File: config.mk
export PLATFORM = ihp-sg13g2
export DESIGN_NAME = uart_tx_engine_flat
export DESIGN_NICKNAME = d
export VERILOG_FILES = /design/src/rtl/uart_tx_engine_if.sv /design/src/rtl/uart_tx_engine.sv /design/src/flat_wrapper.sv
export SDC_FILE = /design/constraint.sdc
export NUM_CORES = 1
export LEC_CHECK = 0
export ABC_AREA = 1
export BUFFER_PORTS_ARGS = -buffer_cell sg13g2_buf_2
export CORE_MARGIN = 25
export CORE_UTILIZATION = 60
export CTS_BUF_LIST = sg13g2_buf_4 sg13g2_buf_8
export DETAILED_ROUTE_END_ITERATION = 7
export GPL_TIMING_DRIVEN = 0
export MAX_ROUTING_LAYER = Metal4
export PLACE_DENSITY = 0.84
export SETUP_SLACK_MARGIN = 0.02
export SLEW_MARGIN = 15
export SYNTH_ARGS = -nofsm -noshare
export SYNTH_HDL_FRONTEND = slang
export SYNTH_SLANG_ARGS = --single-unit
File: constraint.sdc
create_clock -name clk -period 1.8 [get_ports clk]
set_input_delay 0.54 -clock clk [delete_from_list [all_inputs] [get_ports clk]]
set_output_delay 0.54 -clock clk [all_outputs]
set_load 0.02 [all_outputs]
File: src/rtl/uart_tx_engine_if.sv
`default_nettype none
// ============================================================================
// Module      : uart_tx_engine_if
// Description : Load/format/status bundle between the transmit register
//               interface and the UART transmit engine.
// Revision    : 1.0 - initial release
// ============================================================================
interface uart_tx_engine_if #(
    parameter int CNT_W = 19
);
    logic             load;
    logic [7:0]       data_in;
    logic             eight;
    logic             pen;
    logic             ohel;
    logic [CNT_W-1:0] baud_k;
    logic             tx;
    logic             txrdy;
    logic             tx_done;

    modport master (
        output load, data_in, eight, pen, ohel, baud_k,
        input  tx, txrdy, tx_done
    );

    modport slave (
        input  load, data_in, eight, pen, ohel, baud_k,
        output tx, txrdy, tx_done
    );
endinterface
`default_nettype wire

File: src/rtl/uart_tx_engine.sv
`default_nettype none
// ============================================================================
// Module      : uart_tx_engine
// Description : UART transmitter; shifts a fixed 11-bit frame out LSB first.
// Revision    : 1.0 - initial release
// ============================================================================
module uart_tx_engine #(
    parameter int CNT_W = 19
) (
    input  wire logic       clk,
    input  wire logic       reset,
    uart_tx_engine_if.slave bus
);

    typedef enum logic [0:0] {
        S_IDLE = 1'b0,
        S_SEND = 1'b1
    } state_t;

    localparam logic [3:0]  c_LAST_BIT = 4'd10;
    localparam logic [10:0] c_IDLE_LINE = 11'h7FF;

    state_t           r_state;
    logic [10:0]      r_shift;
    logic [3:0]       r_bit_cnt;
    logic [CNT_W-1:0] r_baud_cnt;
    logic [CNT_W-1:0] r_baud_k;
    logic             r_txrdy;
    logic             r_tx_done;

    logic             w_par7;
    logic             w_par8;
    logic             w_bit8;
    logic             w_bit9;
    logic [10:0]      w_frame;

    // Unused format positions stay 1 so every frame is 11 bit times long.
    always_comb begin
        w_par7  = (^bus.data_in[6:0]) ^ bus.ohel;
        w_par8  = (^bus.data_in[7:0]) ^ bus.ohel;
        w_bit8  = bus.eight ? bus.data_in[7] : (bus.pen ? w_par7 : 1'b1);
        w_bit9  = (bus.eight && bus.pen) ? w_par8 : 1'b1;
        w_frame = {1'b1, w_bit9, w_bit8, bus.data_in[6:0], 1'b0};
    end

    always_ff @(posedge clk) begin
        if (reset) begin
            r_state    <= S_IDLE;
            r_shift    <= c_IDLE_LINE;
            r_bit_cnt  <= 4'd0;
            r_baud_cnt <= '0;
            r_baud_k   <= '0;
            r_txrdy    <= 1'b1;
            r_tx_done  <= 1'b0;
        end else begin
            r_tx_done <= 1'b0;
            case (r_state)
                S_IDLE: begin
                    if (bus.load) begin
                        r_shift    <= w_frame;
                        r_baud_k   <= bus.baud_k;
                        r_bit_cnt  <= 4'd0;
                        r_baud_cnt <= '0;
                        r_txrdy    <= 1'b0;
                        r_state    <= S_SEND;
                    end
                end
                S_SEND: begin
                    if (r_baud_cnt == r_baud_k) begin
                        r_baud_cnt <= '0;
                        r_shift    <= {1'b1, r_shift[10:1]};
                        r_bit_cnt  <= r_bit_cnt + 4'd1;
                        if (r_bit_cnt == c_LAST_BIT) begin
                            r_bit_cnt <= 4'd0;
                            r_shift   <= c_IDLE_LINE;
                            r_txrdy   <= 1'b1;
                            r_tx_done <= 1'b1;
                            r_state   <= S_IDLE;
                        end
                    end else begin
                        r_baud_cnt <= r_baud_cnt + 1'b1;
                    end
                end
                default: begin
                    r_state <= S_IDLE;
                    r_shift <= c_IDLE_LINE;
                    r_txrdy <= 1'b1;
                end
            endcase
        end
    end

    assign bus.tx      = r_shift[0];
    assign bus.txrdy   = r_txrdy;
    assign bus.tx_done = r_tx_done;

endmodule
`default_nettype wire
File: src/flat_wrapper.sv
// flat-port wrapper written by rule: the top's interface ports become plain ports
module uart_tx_engine_flat 
#(
    parameter int CNT_W = 19
)
  (clk, reset, bus_load, bus_data_in, bus_eight, bus_pen, bus_ohel, bus_baud_k, bus_tx, bus_txrdy, bus_tx_done);
  uart_tx_engine_if #(.CNT_W(CNT_W)) bus_i ();
  input  wire logic clk;
  input  wire logic reset;
  input wire logic [$bits(bus_i.load)-1:0] bus_load;
  input wire logic [$bits(bus_i.data_in)-1:0] bus_data_in;
  input wire logic [$bits(bus_i.eight)-1:0] bus_eight;
  input wire logic [$bits(bus_i.pen)-1:0] bus_pen;
  input wire logic [$bits(bus_i.ohel)-1:0] bus_ohel;
  input wire logic [$bits(bus_i.baud_k)-1:0] bus_baud_k;
  output wire logic [$bits(bus_i.tx)-1:0] bus_tx;
  output wire logic [$bits(bus_i.txrdy)-1:0] bus_txrdy;
  output wire logic [$bits(bus_i.tx_done)-1:0] bus_tx_done;
  assign bus_i.load = bus_load;
  assign bus_i.data_in = bus_data_in;
  assign bus_i.eight = bus_eight;
  assign bus_i.pen = bus_pen;
  assign bus_i.ohel = bus_ohel;
  assign bus_i.baud_k = bus_baud_k;
  assign bus_tx = bus_i.tx;
  assign bus_txrdy = bus_i.txrdy;
  assign bus_tx_done = bus_i.tx_done;
  uart_tx_engine #(.CNT_W(CNT_W)) u_core (.clk(clk), .reset(reset), .bus(bus_i));
endmodule
### Word level (Yosys, flattened, before mapping)

Index checks and enable logic that the tools add are counted.

| word-level totals | value |
|---|---|
| flip-flop bits (word level) | 56 |
| latch bits | 0 |
| memory bits (writable) | 0 |
| ROM bits | 0 |
| bits of input ports | 33 |
| output and inout bits | 3 |
| logic and storage cells | 48 |
| memories | 0 |

| operators by class | value |
|---|---|
| $add $sub $neg | 2 |
| $mul | 0 |
| div/mod/pow operators | 0 |
| magnitude comparators | 0 |
| eq/ne operators | 5 |
| shifts and indexed selects | 0 |
| mux-type cells | 23 |
| bitwise gates (word level) | 4 |
| reductions and logical operators | 7 |

Operators with widths:

| cell | count |
|---|---|
| 19-bit 2-to-1 mux | 2 |
| 19-bit one-hot mux with 2 select lines | 1 |
| 11-bit 2-to-1 mux | 2 |
| 11-bit one-hot mux with 2 select lines | 1 |
| 19-bit by 1-bit adder with 19-bit output (second input constant) | 1 |
| 19-bit == test | 1 |
| 4-bit 2-to-1 mux | 3 |
| 1-bit 2-to-1 mux | 10 |
| 10-bit 2-to-1 mux | 1 |
| 4-bit one-hot mux with 2 select lines | 1 |
| 8-bit XOR reduction | 1 |
| 7-bit XOR reduction | 1 |
| 2-bit inequality test (second input constant) | 3 |
| 4-bit by 1-bit adder with 4-bit output (second input constant) | 1 |
| 4-bit == test (second input constant) | 1 |
| 1-bit one-hot mux with 2 select lines | 2 |
| 2-bit AND reduction | 2 |
| 3-bit AND reduction | 1 |
| 3-bit OR reduction | 1 |
| 1-bit inverter | 2 |
| 1-bit bitwise XOR | 2 |
| 1-bit logical AND | 1 |

### Depth between registers and ports, before layout

Gate-level depths: netlist of the first run.

| logic depth | value |
|---|---|
| depth after elaboration | 6 |
| gate-level depth with buffers | 12 |
| gate-level depth less buffers | 11 |

### Worst setup path after synthesis of the first run

No wires, ideal clock.

| path | value |
|---|---|
| kind | input-to-reg |
| start point | input bus_load |
| end point | register u_core.r_baud_cnt[13] |
| setup time | 0.127 ns |
| arrival | 1.344 ns |
| data required time | 1.673 ns |
| setup slack | 0.329 ns |
| stages on the path | 8 |
| buffers on the path | 1 |
| path through | inv_1 -> nor2_1 -> buf_1 -> inv_1 -> nand2_1 -> nor2_1 -> inv_1 -> nor3_2 |

| between the ends | value |
|---|---|
| longest elaborated chain between the ends | 1 |

RTL lines:

| what | RTL line | text |
|---|---|---|
| from (decl) | flat_wrapper.sv:10 | `input wire logic [$bits(bus_i.load)-1:0] bus_load;` |
| 2-bit inequality test (no source line) | -- |  |
| to (signal assigned) | uart_tx_engine.sv:81 | `r_baud_cnt <= r_baud_cnt + 1'b1;` |
| to (decl) | uart_tx_engine.sv:26 | `logic [CNT_W-1:0] r_baud_cnt;` |

No other way between the ends.
A chain may end at the register's enable or synchronous reset.

### Worst setup path after layout of the first run

| path | value |
|---|---|
| start point | register u_core.r_baud_cnt[17] |
| end point | register u_core.r_shift[2] |

| between the ends | value |
|---|---|
| longest elaborated chain between the ends | 3 |

RTL lines:

| what | RTL line | text |
|---|---|---|
| 19-bit == test | uart_tx_engine.sv:69 | `if (r_baud_cnt == r_baud_k) begin` |
| 2-bit inequality test (no source line) | -- |  |
| 2-bit AND reduction (no source line) | -- |  |
| to (signal assigned) | uart_tx_engine.sv:71 | `r_shift <= {1'b1, r_shift[10:1]};` |
| to (signal assigned) | uart_tx_engine.sv:75 | `r_shift <= c_IDLE_LINE;` |
| to (signal assigned) | uart_tx_engine.sv:86 | `r_shift <= c_IDLE_LINE;` |
| to (decl) | uart_tx_engine.sv:24 | `logic [10:0] r_shift;` |

No other way between the ends.

==> results of run 1 <==
## power by group
part / internal [mW] / switching, mW
combinational: 0.111 / 0.161
sequential: 1.70 / 0.0262
clock: 0.186 / 0.253
## synth_stat cells
cell and n:
nor3_1 14, nand2b_1 15, xnor2_1 7, tiehi 1
buf_2 2, inv_1 53, and2_1 2, a22oi_1 3
a221oi_1 2, or2_1 1, o21ai_1 27, nand4_1 4
nor3_2 4, nor2b_2 1, a21o_1 1, nand3_1 21
nand3b_1 2, inv_2 1, xor2_1 12, nor2_1 20
nor2b_1 3, a21oi_1 48, dfrbpq_1 55, buf_1 10
nor4_1 3, nand2_2 4, nor2_2 2, nand2_1 43
and3_1 2
## final cells by class
| cell class | instances | area [sq um] | area share, % |
|---|---|---|---|
| Sequential cell | 55 | 2700 | 41.9 |
| Multi-Input combinational cell | 241 | 2300 | 35.7 |
| Timing Repair Buffer | 60 | 517 | 8.03 |
| Tie cell | 55 | 399 | 6.20 |
| Inverter | 54 | 298 | 4.62 |
| Clock buffer | 9 | 131 | 2.03 |
| Buffer | 12 | 90.7 | 1.41 |
| Clock inverter | 1 | 5.44 | 0.0846 |
## kinds of logic after synthesis
group | Yosys count | share of synthesized area (%)
and+or+nand+nor | 141 | 23.1
AOI/OAI and AO/OA | 81 | 14.1
buffers and inverters | 66 | 7.22
DFF | 55 | 50.3
xor gates and xnor gates | 19 | 5.15
other | 1 | 0.136
## timing repair
item,in CTS,in global routing
setup buffers,11,2
resized for setup,1,10
hold buffers,0,0
setup endpoints to repair,8,15
pin swaps,1,9
## worst min path at each step
stage	from	to	cells after the start
finish	u_core.r_shift[8]$_SDFFE_PP1P_	u_core.r_shift[8]$_SDFFE_PP1P_	2
global route	u_core.r_shift[8]$_SDFFE_PP1P_	u_core.r_shift[8]$_SDFFE_PP1P_	2
floorplan	u_core.r_baud_k[6]$_SDFFE_PP0P_	u_core.r_baud_k[6]$_SDFFE_PP0P_	2
global placement	u_core.r_shift[8]$_SDFFE_PP1P_	u_core.r_shift[8]$_SDFFE_PP1P_	2
CTS	u_core.r_shift[0]$_SDFFE_PP1P_	u_core.r_shift[0]$_SDFFE_PP1P_	2
detailed placement	u_core.r_shift[0]$_SDFFE_PP1P_	u_core.r_shift[0]$_SDFFE_PP1P_	2
## stage by stage
step	instance area, sq um	setup WS [ps]	utilization, %
after floorplan	5750	329	-
after global placement	6060	-85.7	71.4
after detailed placement	6170	-162	72.7
after CTS	6390	24.2	75.3
after global routing	6440	-21.4	75.8
final	6440	93.5	75.8
## routing by layer
metal	share of wire, %	up-vias	track usage [%]
Metal1	-	1423	-
Metal2	53	1191	19.1
Metal3	39	119	9.85
Metal4	8.1	0	0.193
Metal5	0	-	-
## critical path: cells and delay by family (launching register included)
kind	cells	cell delay [ps]
buf+inv	4	440
flops	1	200
simple gates	8	940
## state kept, by name, indices dropped and copies added, names as in the netlist
| register | flops |
|---|---|
| u_core.r_baud_k | 19 |
| u_core.r_shift | 10 |
| u_core.r_bit_cnt | 4 |
| u_core.r_state | 1 |
| u_core.r_baud_cnt | 19 |
| u_core.bus.tx_done | 1 |
| u_core.bus.txrdy | 1 |
==> impl_metrics.py, run 1 <==
metrics = {
    "run_status": {
        "status": "finished clean",
    },
    "synthesis": {
        "ys_seq_elements": 55,
        "yosysWarnings": 1,
        "synthCells": 363,
        "synth_top_area_share_pct": 50.3,
        "synth_top_cell_by_area": "dfrbpq_1",
        "syn-cell-area_sq_um": 5350,
        "synth_seq_area_share_pct": 50.3,
        "yosys.cell_types.count": 29,
        "avgSynthCellArea_sq_um": 14.8,
        "synthTopCellsByArea": "dfrbpq_1, a21oi_1, nand2_1",
    },
    "floorplan": {
        "core_sq_um": 8490,
        "tap_cells": 0,
        "dieWidth_um": 144,
        "die-area_sq_um": 20900,
        "die_h_um": 144,
        "initial_utilization_pct": 63.1,
        "std_cell_rows": 24,
        "io_pins": 36,
    },
    "worst_setup_path": {
        "r2r-start": "u_core.r_baud_cnt[17]$_SDFFE_PP0P_",
        "cp-endpoint": "u_core.r_shift[2]$_SDFFE_PP1P_",
        "worst_setup_path_start_kind": "flop",
        "arrival_ps": 1820,
        "setup.worst_path.end_class": "flop",
        "slowest_stage": "nand4_1",
        "crit_path_start": "u_core.r_baud_cnt[17]$_SDFFE_PP0P_",
        "regToRegSetupSlack_ps": 90,
        "path_class": "reg2reg",
        "slowest_delay_ps": 250,
        "r2r-end": "u_core.r_shift[2]$_SDFFE_PP1P_",
        "critPathRequiredTime_ps": 1920,
        "cp_max_fo": 8,
        "crit_path_frequent_cell": "nand2_1",
        "crit_chain": "inv_2, nor2_1, nor4_1, nand4_1, nor2_2, nand2_1, nand2_1, buf_4, buf_2, buf_1, nand3_1, nand2_1",
        "rr_worst_depth": 12,
    },
    "route": {
        "wl_metal4_um": 861,
        "drtIter0Drc": 261,
        "wirelength_metal2_mm": 5.60,
        "viasPerCell": 5.61,
        "drc_errors": 0,
        "vias": 2733,
        "wl_metal3_mm": 4.20,
        "avgRoutedWirePerCell_um": 21.9,
        "drt.antenna.violating_nets": 0,
        "totalWireLength_mm": 10.7,
        "first_pass_iters": 4,
    },
    "sta": {
        "drv_fanout": 0,
        "rsz0062_at_grt": "yes",
        "drv_slew": 0,
        "timing.slew.headroom_pct": 89.4,
        "tns_ps": 0,
        "worst_pin_slew_ps": 267,
        "finalSetupViolations": 0,
        "max_freq_mhz": 586,
        "final.min_clock_period_ps": 1710,
        "timing.hold.ws_ps": 319,
        "fin_skew_ps": 7.39,
        "hold_viol": 0,
        "period_share_pct": 94.8,
    },
    "power": {
        "power.leakage_nw": 159,
        "total_power_mw": 2.44,
        "ir_drop_uv": 5050,
        "p_per_area_nw_per_um2": 379,
    },
    "placed_design": {
        "place_congestion": 0.561,
        "io_buffers": 35,
        "hpwl_mm": 8.43,
        "dp.cells": 467,
    },
    "clock_network": {
        "cts_inserted_buffers": 9,
        "h-tree-depth": 3,
        "clockBufferDepth": 2,
        "insertion_delay_ps": 230,
        "cts_tree": "done",
        "cts_root_buffer": "buf_4",
        "cts_sinks": 55,
        "clk_pin_slew_ps": 50,
    },
    "min_path": {
        "min_path_type": "reg2reg",
    },
    "global_routing": {
        "grt_pass1_wl_mm": 16.9,
        "overflow": 0,
        "grt_pass1_vias": 2675,
        "grt_start_max_net_pins": 9,
        "antenna_found_initial": 0,
        "grt_usage_pct": 9.73,
    },
    "run": {
        "drv_cap": 0,
    },
    "final_layout": {
        "nFillCells": 385,
        "final_cell_mix": "tiehi, dfrbpq_1, inv_1, a21oi_1, nand2_1",
        "drive_gt1_share_pct": 14.0,
        "fin_nets": 521,
        "syn2layout_area_growth_pct": 20.2,
        "fin_cells": 487,
        "antenna_cells": 0,
        "final_common_cell": "tiehi",
    },
}
(Power assumes the default switching activity.)
==> inputs of run 2 (changes only) <==
==> constraint.sdc (replaced) <==
create_clock -name clk -period 1.6 [get_ports clk]
set_input_delay 0.48 -clock clk [delete_from_list [all_inputs] [get_ports clk]]
set_output_delay 0.48 -clock clk [all_outputs]
set_load 0.02 [all_outputs]
==> run 2 against run 1 <==
Net effect:
- clock-buffer cell count unchanged
- die area is the same
- wire length grew 6.1%
- clock power increased by 13%
- clock skew barely moved
- flip-flop and latch count unchanged
- fmax rose by 8.7%
- global-route usage increased by 0.25 points
- highest routed layer unchanged
==> impl_metrics.py, run 2 (synthesis results as in run 1) <==
metrics = {
    "floorplan": {
        "die_h_um": 144,
        "dieWidth_um": 144,
        "initial_utilization_pct": 63.1,
        "core_sq_um": 8490,
        "tap_cells": 0,
        "std_cell_rows": 24,
        "io_pins": 36,
        "die-area_sq_um": 20900,
    },
    "clock_network": {
        "cts_inserted_buffers": 9,
        "clk_pin_slew_ps": 50,
        "cts_sinks": 55,
        "h-tree-depth": 3,
        "holdBufCountCts": 0,
        "clockBufferDepth": 2,
        "insertion_delay_ps": 230,
        "cts_root_buffer": "buf_4",
        "cts_tree": "done",
    },
    "power": {
        "p_per_area_nw_per_um2": 417,
        "intPower_mw": 2.27,
        "ir_drop_uv": 5850,
        "switching_share_pct": 18.4,
        "power_frac_seq_pct": 70.0,
        "combinationalPowerShare_pct": 12.3,
        "power.leakage_nw": 151,
        "p_clk_share_pct": 17.7,
        "power.switching_mw": 0.512,
    },
    "final_layout": {
        "final_cell_mix": "tiehi, inv_1, buf_1, a21oi_1, dfrbpq_1",
        "reg_top3": "u_core.r_baud_cnt: 19 flops, u_core.r_baud_k: 19 flops, u_core.r_shift: 10 flops",
        "multi_input_area_sq_um": 2350,
        "final_common_cell": "tiehi",
        "fin_nets": 540,
        "drive_gt1_share_pct": 19.0,
        "utilization_pct": 78.7,
        "syn2layout_area_growth_pct": 24.7,
        "nFillCells": 357,
        "seqCellArea_sq_um": 2720,
        "antenna_cells": 0,
    },
    "sta": {
        "setup_ws_ps": 29.7,
        "drv_slew": 0,
        "timing.slew.headroom_pct": 89.1,
        "rsz0062_at_grt": "yes",
        "period_share_pct": 98.1,
        "worst_pin_slew_ps": 274,
        "final.min_clock_period_ps": 1570,
        "tns_ps": 0,
        "fin_skew_ps": 7.89,
        "drv_fanout": 0,
        "max_freq_mhz": 637,
        "finalSetupViolations": 0,
        "hold_viol": 0,
    },
    "route": {
        "avgRoutedWirePerCell_um": 22.4,
        "viasPerCell": 5.73,
        "totalWireLength_mm": 11.3,
        "drt.antenna.violating_nets": 0,
        "drtIter0Drc": 309,
        "first_pass_iters": 5,
        "drc_errors": 0,
        "vias": 2897,
    },
    "worst_setup_path": {
        "regToRegSetupSlack_ps": 30,
        "crit_path_frequent_cell": "buf_1",
        "critPathRequiredTime_ps": 1700,
        "path_class": "reg2reg",
        "slowest_delay_ps": 210,
        "worst_setup_path_start_kind": "flop",
        "setup.worst_path.end_class": "flop",
        "slowest_stage": "dfrbpq_2",
        "cp_max_fo": 6,
        "cp.buffers_inverters": 8,
        "arrival_ps": 1670,
        "crit_chain": "nor2b_2, nor4_2, nand4_1, buf_2, buf_2, buf_1, buf_1, buf_1, buf_1, buf_1, buf_2, nor3_2, o21ai_1, a21oi_1",
        "cp_top_family": "buffers and inverters",
    },
    "global_routing": {
        "antenna_found_initial": 0,
        "grt_usage_pct": 9.98,
        "grt_pass1_vias": 2756,
        "overflow": 0,
        "grt_pass1_wl_mm": 17.4,
        "grt_start_max_net_pins": 9,
    },
    "run": {
        "drv_cap": 0,
    },
    "placed_design": {
        "hpwl_mm": 8.43,
        "place_congestion": 0.561,
        "pre_cts_ws_ps": -302,
        "io_buffers": 35,
    },
    "min_path": {
        "min_path_type": "reg2reg",
    },
    "run_status": {
        "status": "finished clean",
    },
}
[run 2: cell type report]
cell class / count / share of cell area, %
clock inverter: 1 / 0.0815
multi-input combinational: 241 / 35.1
timing repair buffer: 80 / 10.4
tie: 55 / 5.98
sequential: 55 / 40.7
clock buffer: 9 / 1.96
inverter: 54 / 4.56
buffer: 11 / 1.22
[run 2: metal layers]
| layer | track usage [%] | wire [um] |
|---|---|---|
| Metal4 | 0.408 | 940 |
| Metal5 | - | 0 |
| Metal2 | 19.5 | 5980 |
| Metal3 | 10.0 | 4390 |
[run 2: what timing repair did]
| item | in CTS | in global routing |
|---|---|---|
| hold endpoints to repair | 0 | 0 |
| setup buffers | 24 | 11 |
| endpoints found under the setup margin | 20 | 23 |
| gates resized for setup | 15 | 25 |
| pin swaps | 7 | 17 |
[run 2: worst register-to-register path, stage delays in order, from the launching register on]
cell and delay [ps]:
dfrbpq_2 210, nor2b_2 100, nor4_2 160, nand4_1 140, buf_2 110, buf_2 80, buf_1 60, buf_1 70
buf_1 70, buf_1 70, buf_1 60, buf_2 80, nor3_2 90, o21ai_1 80, a21oi_1 70
[run 2: worst paths after layout]
| kind | start | to | depth (start not counted) |
|---|---|---|---|
| setup reg to reg | u_core.r_baud_cnt[1]$_SDFFE_PP0P_ | u_core.r_bit_cnt[0]$_SDFFE_PP0P_ | 14 |
| setup / recovery | u_core.r_baud_cnt[1]$_SDFFE_PP0P_ | u_core.r_bit_cnt[0]$_SDFFE_PP0P_ | 14 |
| hold reg to reg | u_core.r_baud_k[7]$_SDFFE_PP0P_ | u_core.r_baud_k[7]$_SDFFE_PP0P_ | 2 |
| hold / removal | u_core.r_baud_k[7]$_SDFFE_PP0P_ | u_core.r_baud_k[7]$_SDFFE_PP0P_ | 2 |
[run 2: power groups by stage]
stage / sequential (mW) / clock (mW) / combinational (mW)
floorplan: 1.96 / 0 / 0.178
global placement: 1.97 / 0 / 0.254
detailed placement: 1.97 / 0 / 0.277
CTS: 1.94 / 0.508 / 0.310
global route: 1.95 / 0.557 / 0.376
finish: 1.95 / 0.494 / 0.341
[run 2: through the flow]
step	hold slack, ps	cells	power, mW	cell area, sq um
2_1_floorplan	280	417	2.14	5750
3_3_place_gp	297	452	2.22	6060
5_1_grt	337	506	2.88	6680
4_1_cts	318	499	2.76	6530
6_report	316	506	2.78	6680
3_5_place_dp	304	467	2.25	6170
==> inputs of run 3 (changes only) <==
--- a/config.mk
+++ b/config.mk
@@ -7,7 +7,7 @@
 export LEC_CHECK = 0
 export ABC_AREA = 1
 export BUFFER_PORTS_ARGS = -buffer_cell sg13g2_buf_2
-export CORE_MARGIN = 25
+export CORE_MARGIN = 20
 export CORE_UTILIZATION = 60
 export CTS_BUF_LIST = sg13g2_buf_4 sg13g2_buf_8
 export DETAILED_ROUTE_END_ITERATION = 7
==> constraint.sdc (replaced) <==
create_clock -name clk -period 1.6 [get_ports clk]
set_input_delay 0.24 -clock clk [delete_from_list [all_inputs] [get_ports clk]]
set_output_delay 0.24 -clock clk [all_outputs]
set_load 0.02 [all_outputs]
==> run 3 against run 2 <==
Net effect:
- sequential power about the same
- clock power up 1%
- power down 0.81%
- first-iteration DRC count down 47%
- die area down 13%
- largest cell class unchanged
==> impl_metrics.py, run 3 (synthesis results as in run 1) <==
metrics = {
    "min_path": {
        "holdPathStages": 3,
        "hold_start": "bus_baud_k[0]",
        "min_path_type": "in2reg",
        "min_to": "u_core.r_baud_k[0]$_SDFFE_PP0P_",
    },
    "power": {
        "p_per_area_nw_per_um2": 419,
        "ir_drop_uv": 4350,
        "power.leakage_nw": 156,
        "total_power_mw": 2.76,
    },
    "sta": {
        "max_freq_mhz": 666,
        "timing.slew.headroom_pct": 89.3,
        "drv_fanout": 0,
        "rsz0062_at_grt": "yes",
        "hold_viol": 0,
        "worst_pin_slew_ps": 267,
        "tns_ps": 0,
        "period_share_pct": 93.8,
        "final.min_clock_period_ps": 1500,
        "finalSetupViolations": 0,
        "setup_ws_ps": 98.9,
        "fin_skew_ps": 7.27,
        "drv_slew": 0,
    },
    "worst_setup_path": {
        "regToRegSetupSlack_ps": 100,
        "rr_worst_depth": 10,
        "crit_chain": "nand2_2, nor3_2, nand4_1, buf_2, nor3_2, nand4_1, nor3_2, nand2_2, nand2_2, nor2b_2",
        "slowest_delay_ps": 220,
        "cp.depth": 10,
        "path_class": "reg2reg",
        "cp_max_fo": 6,
        "cp.buffers_inverters": 1,
        "cp_top_family": "simple AND/OR/NAND/NOR gates",
        "slowest_stage": "dfrbpq_2",
        "r2r-end": "u_core.r_baud_cnt[17]$_SDFFE_PP0P_",
        "worst_setup_path_start_kind": "flop",
        "setup.worst_path.end_class": "flop",
        "arrival_ps": 1620,
        "critPathRequiredTime_ps": 1720,
        "r2r-start": "u_core.r_baud_cnt[1]$_SDFFE_PP0P_",
    },
    "placed_design": {
        "place_congestion": 0.564,
        "dp.cells": 467,
        "hpwl_mm": 7.89,
        "io_buffers": 35,
        "pre_cts_ws_ps": -203,
    },
    "global_routing": {
        "antenna_found_initial": 0,
        "overflow": 0,
        "grt_pass1_wl_mm": 16.3,
        "grt_start_max_net_pins": 9,
        "grt_pass1_vias": 2772,
        "grt_usage_pct": 11.2,
    },
    "clock_network": {
        "cts_tree": "done",
        "clk_pin_slew_ps": 50,
        "clockBufferDepth": 2,
        "holdBufCountCts": 0,
        "h-tree-depth": 3,
        "cts_inserted_buffers": 9,
        "insertion_delay_ps": 230,
        "cts_root_buffer": "buf_4",
        "cts_sinks": 55,
    },
    "final_layout": {
        "final_common_cell": "tiehi",
        "fin_cells": 499,
        "reg_top3": "u_core.r_baud_cnt: 19 flops, u_core.r_baud_k: 19 flops, u_core.r_shift: 10 flops",
        "utilization_pct": 77.2,
        "syn2layout_area_growth_pct": 23.0,
        "antenna_cells": 0,
        "drive_gt1_share_pct": 16.8,
        "fin_nets": 533,
        "final_cell_mix": "tiehi, inv_1, a21oi_1, dfrbpq_1",
    },
    "floorplan": {
        "die-area_sq_um": 18100,
        "std_cell_rows": 24,
        "tap_cells": 0,
        "die_h_um": 134,
        "io_pins": 36,
        "initial_utilization_pct": 62.7,
        "dieWidth_um": 134,
        "core_sq_um": 8530,
    },
    "route": {
        "viasPerCell": 5.51,
        "drc_errors": 0,
        "avgRoutedWirePerCell_um": 20.4,
        "drt.antenna.violating_nets": 0,
        "totalWireLength_mm": 10.2,
        "vias": 2748,
        "drtIter0Drc": 165,
        "first_pass_iters": 4,
    },
    "run_status": {
        "status": "finished clean",
    },
    "run": {
        "drv_cap": 0,
    },
}
[run 3: changes by cell type in the layout (fill, tap and decap cells not counted), sizes merged]
cell,delta
buf,-7
[run 3: final cells by class]
class                   instances  area [sq um]
inverters                      54           299
plain buffers                  12          90.7
multi-input cells             241          2330
clock buffers                   9           131
flip-flops and latches         55          2710
repair buffers                 72           622
tie cells                      55           399
fillers                       382          1950
clock inverters                 1          5.44
[run 3: worst max-delay path by stage]
stage | endpoint | start | slack (ps)
after global placement | u_core.r_baud_cnt[9]$_SDFFE_PP0P_ | bus_load | 20
after global routing | u_core.r_baud_cnt[17]$_SDFFE_PP0P_ | u_core.r_baud_cnt[1]$_SDFFE_PP0P_ | -10
after detailed placement | u_core.r_shift[1]$_SDFFE_PP1P_ | u_core.r_baud_cnt[16]$_SDFFE_PP0P_ | -200
after CTS | u_core.r_shift[2]$_SDFFE_PP1P_ | u_core.r_baud_cnt[18]$_SDFFE_PP0P_ | 30
after floorplan | u_core.r_baud_cnt[17]$_SDFFE_PP0P_ | u_core.r_baud_cnt[1]$_SDFFE_PP0P_ | 250
final | u_core.r_baud_cnt[17]$_SDFFE_PP0P_ | u_core.r_baud_cnt[1]$_SDFFE_PP0P_ | 100
[run 3: metal layers]
metal	up-vias	GRT usage (%)	wire [um]
Metal5	-	-	0
Metal4	0	0.0797	690
Metal3	135	12.0	4120
Metal2	1168	21.2	5390
Metal1	1445	-	-
[run 3: worst reg2reg max path: cells and delay by family, from the launching register on]
family	cells	stage delay, ps
flip-flops	1	220
buffers and inverters	1	130
AND/OR/NAND/NOR	9	1050
[run 3: repair_timing]
item / 4_1_cts / 5_1_grt
setup endpoints to repair: 18 / 23
pin swaps: 10 / 10
setup buffers: 19 / 9
gates resized for setup: 12 / 14
[run 3: through the flow]
step                      area (sq um)  hold slack (ps)
after floorplan                   5750              280
after global placement            6060              298
after detailed placement          6170              300
after CTS                         6490              158
after global routing              6590              152
final                             6590              170
[run 3: report_power, final]
| part | total [mW] | switching [mW] | internal [mW] |
|---|---|---|---|
| sequential | 1.95 | 0.0301 | 1.92 |
| clock | 0.500 | 0.290 | 0.210 |
| combinational | 0.315 | 0.181 | 0.134 |
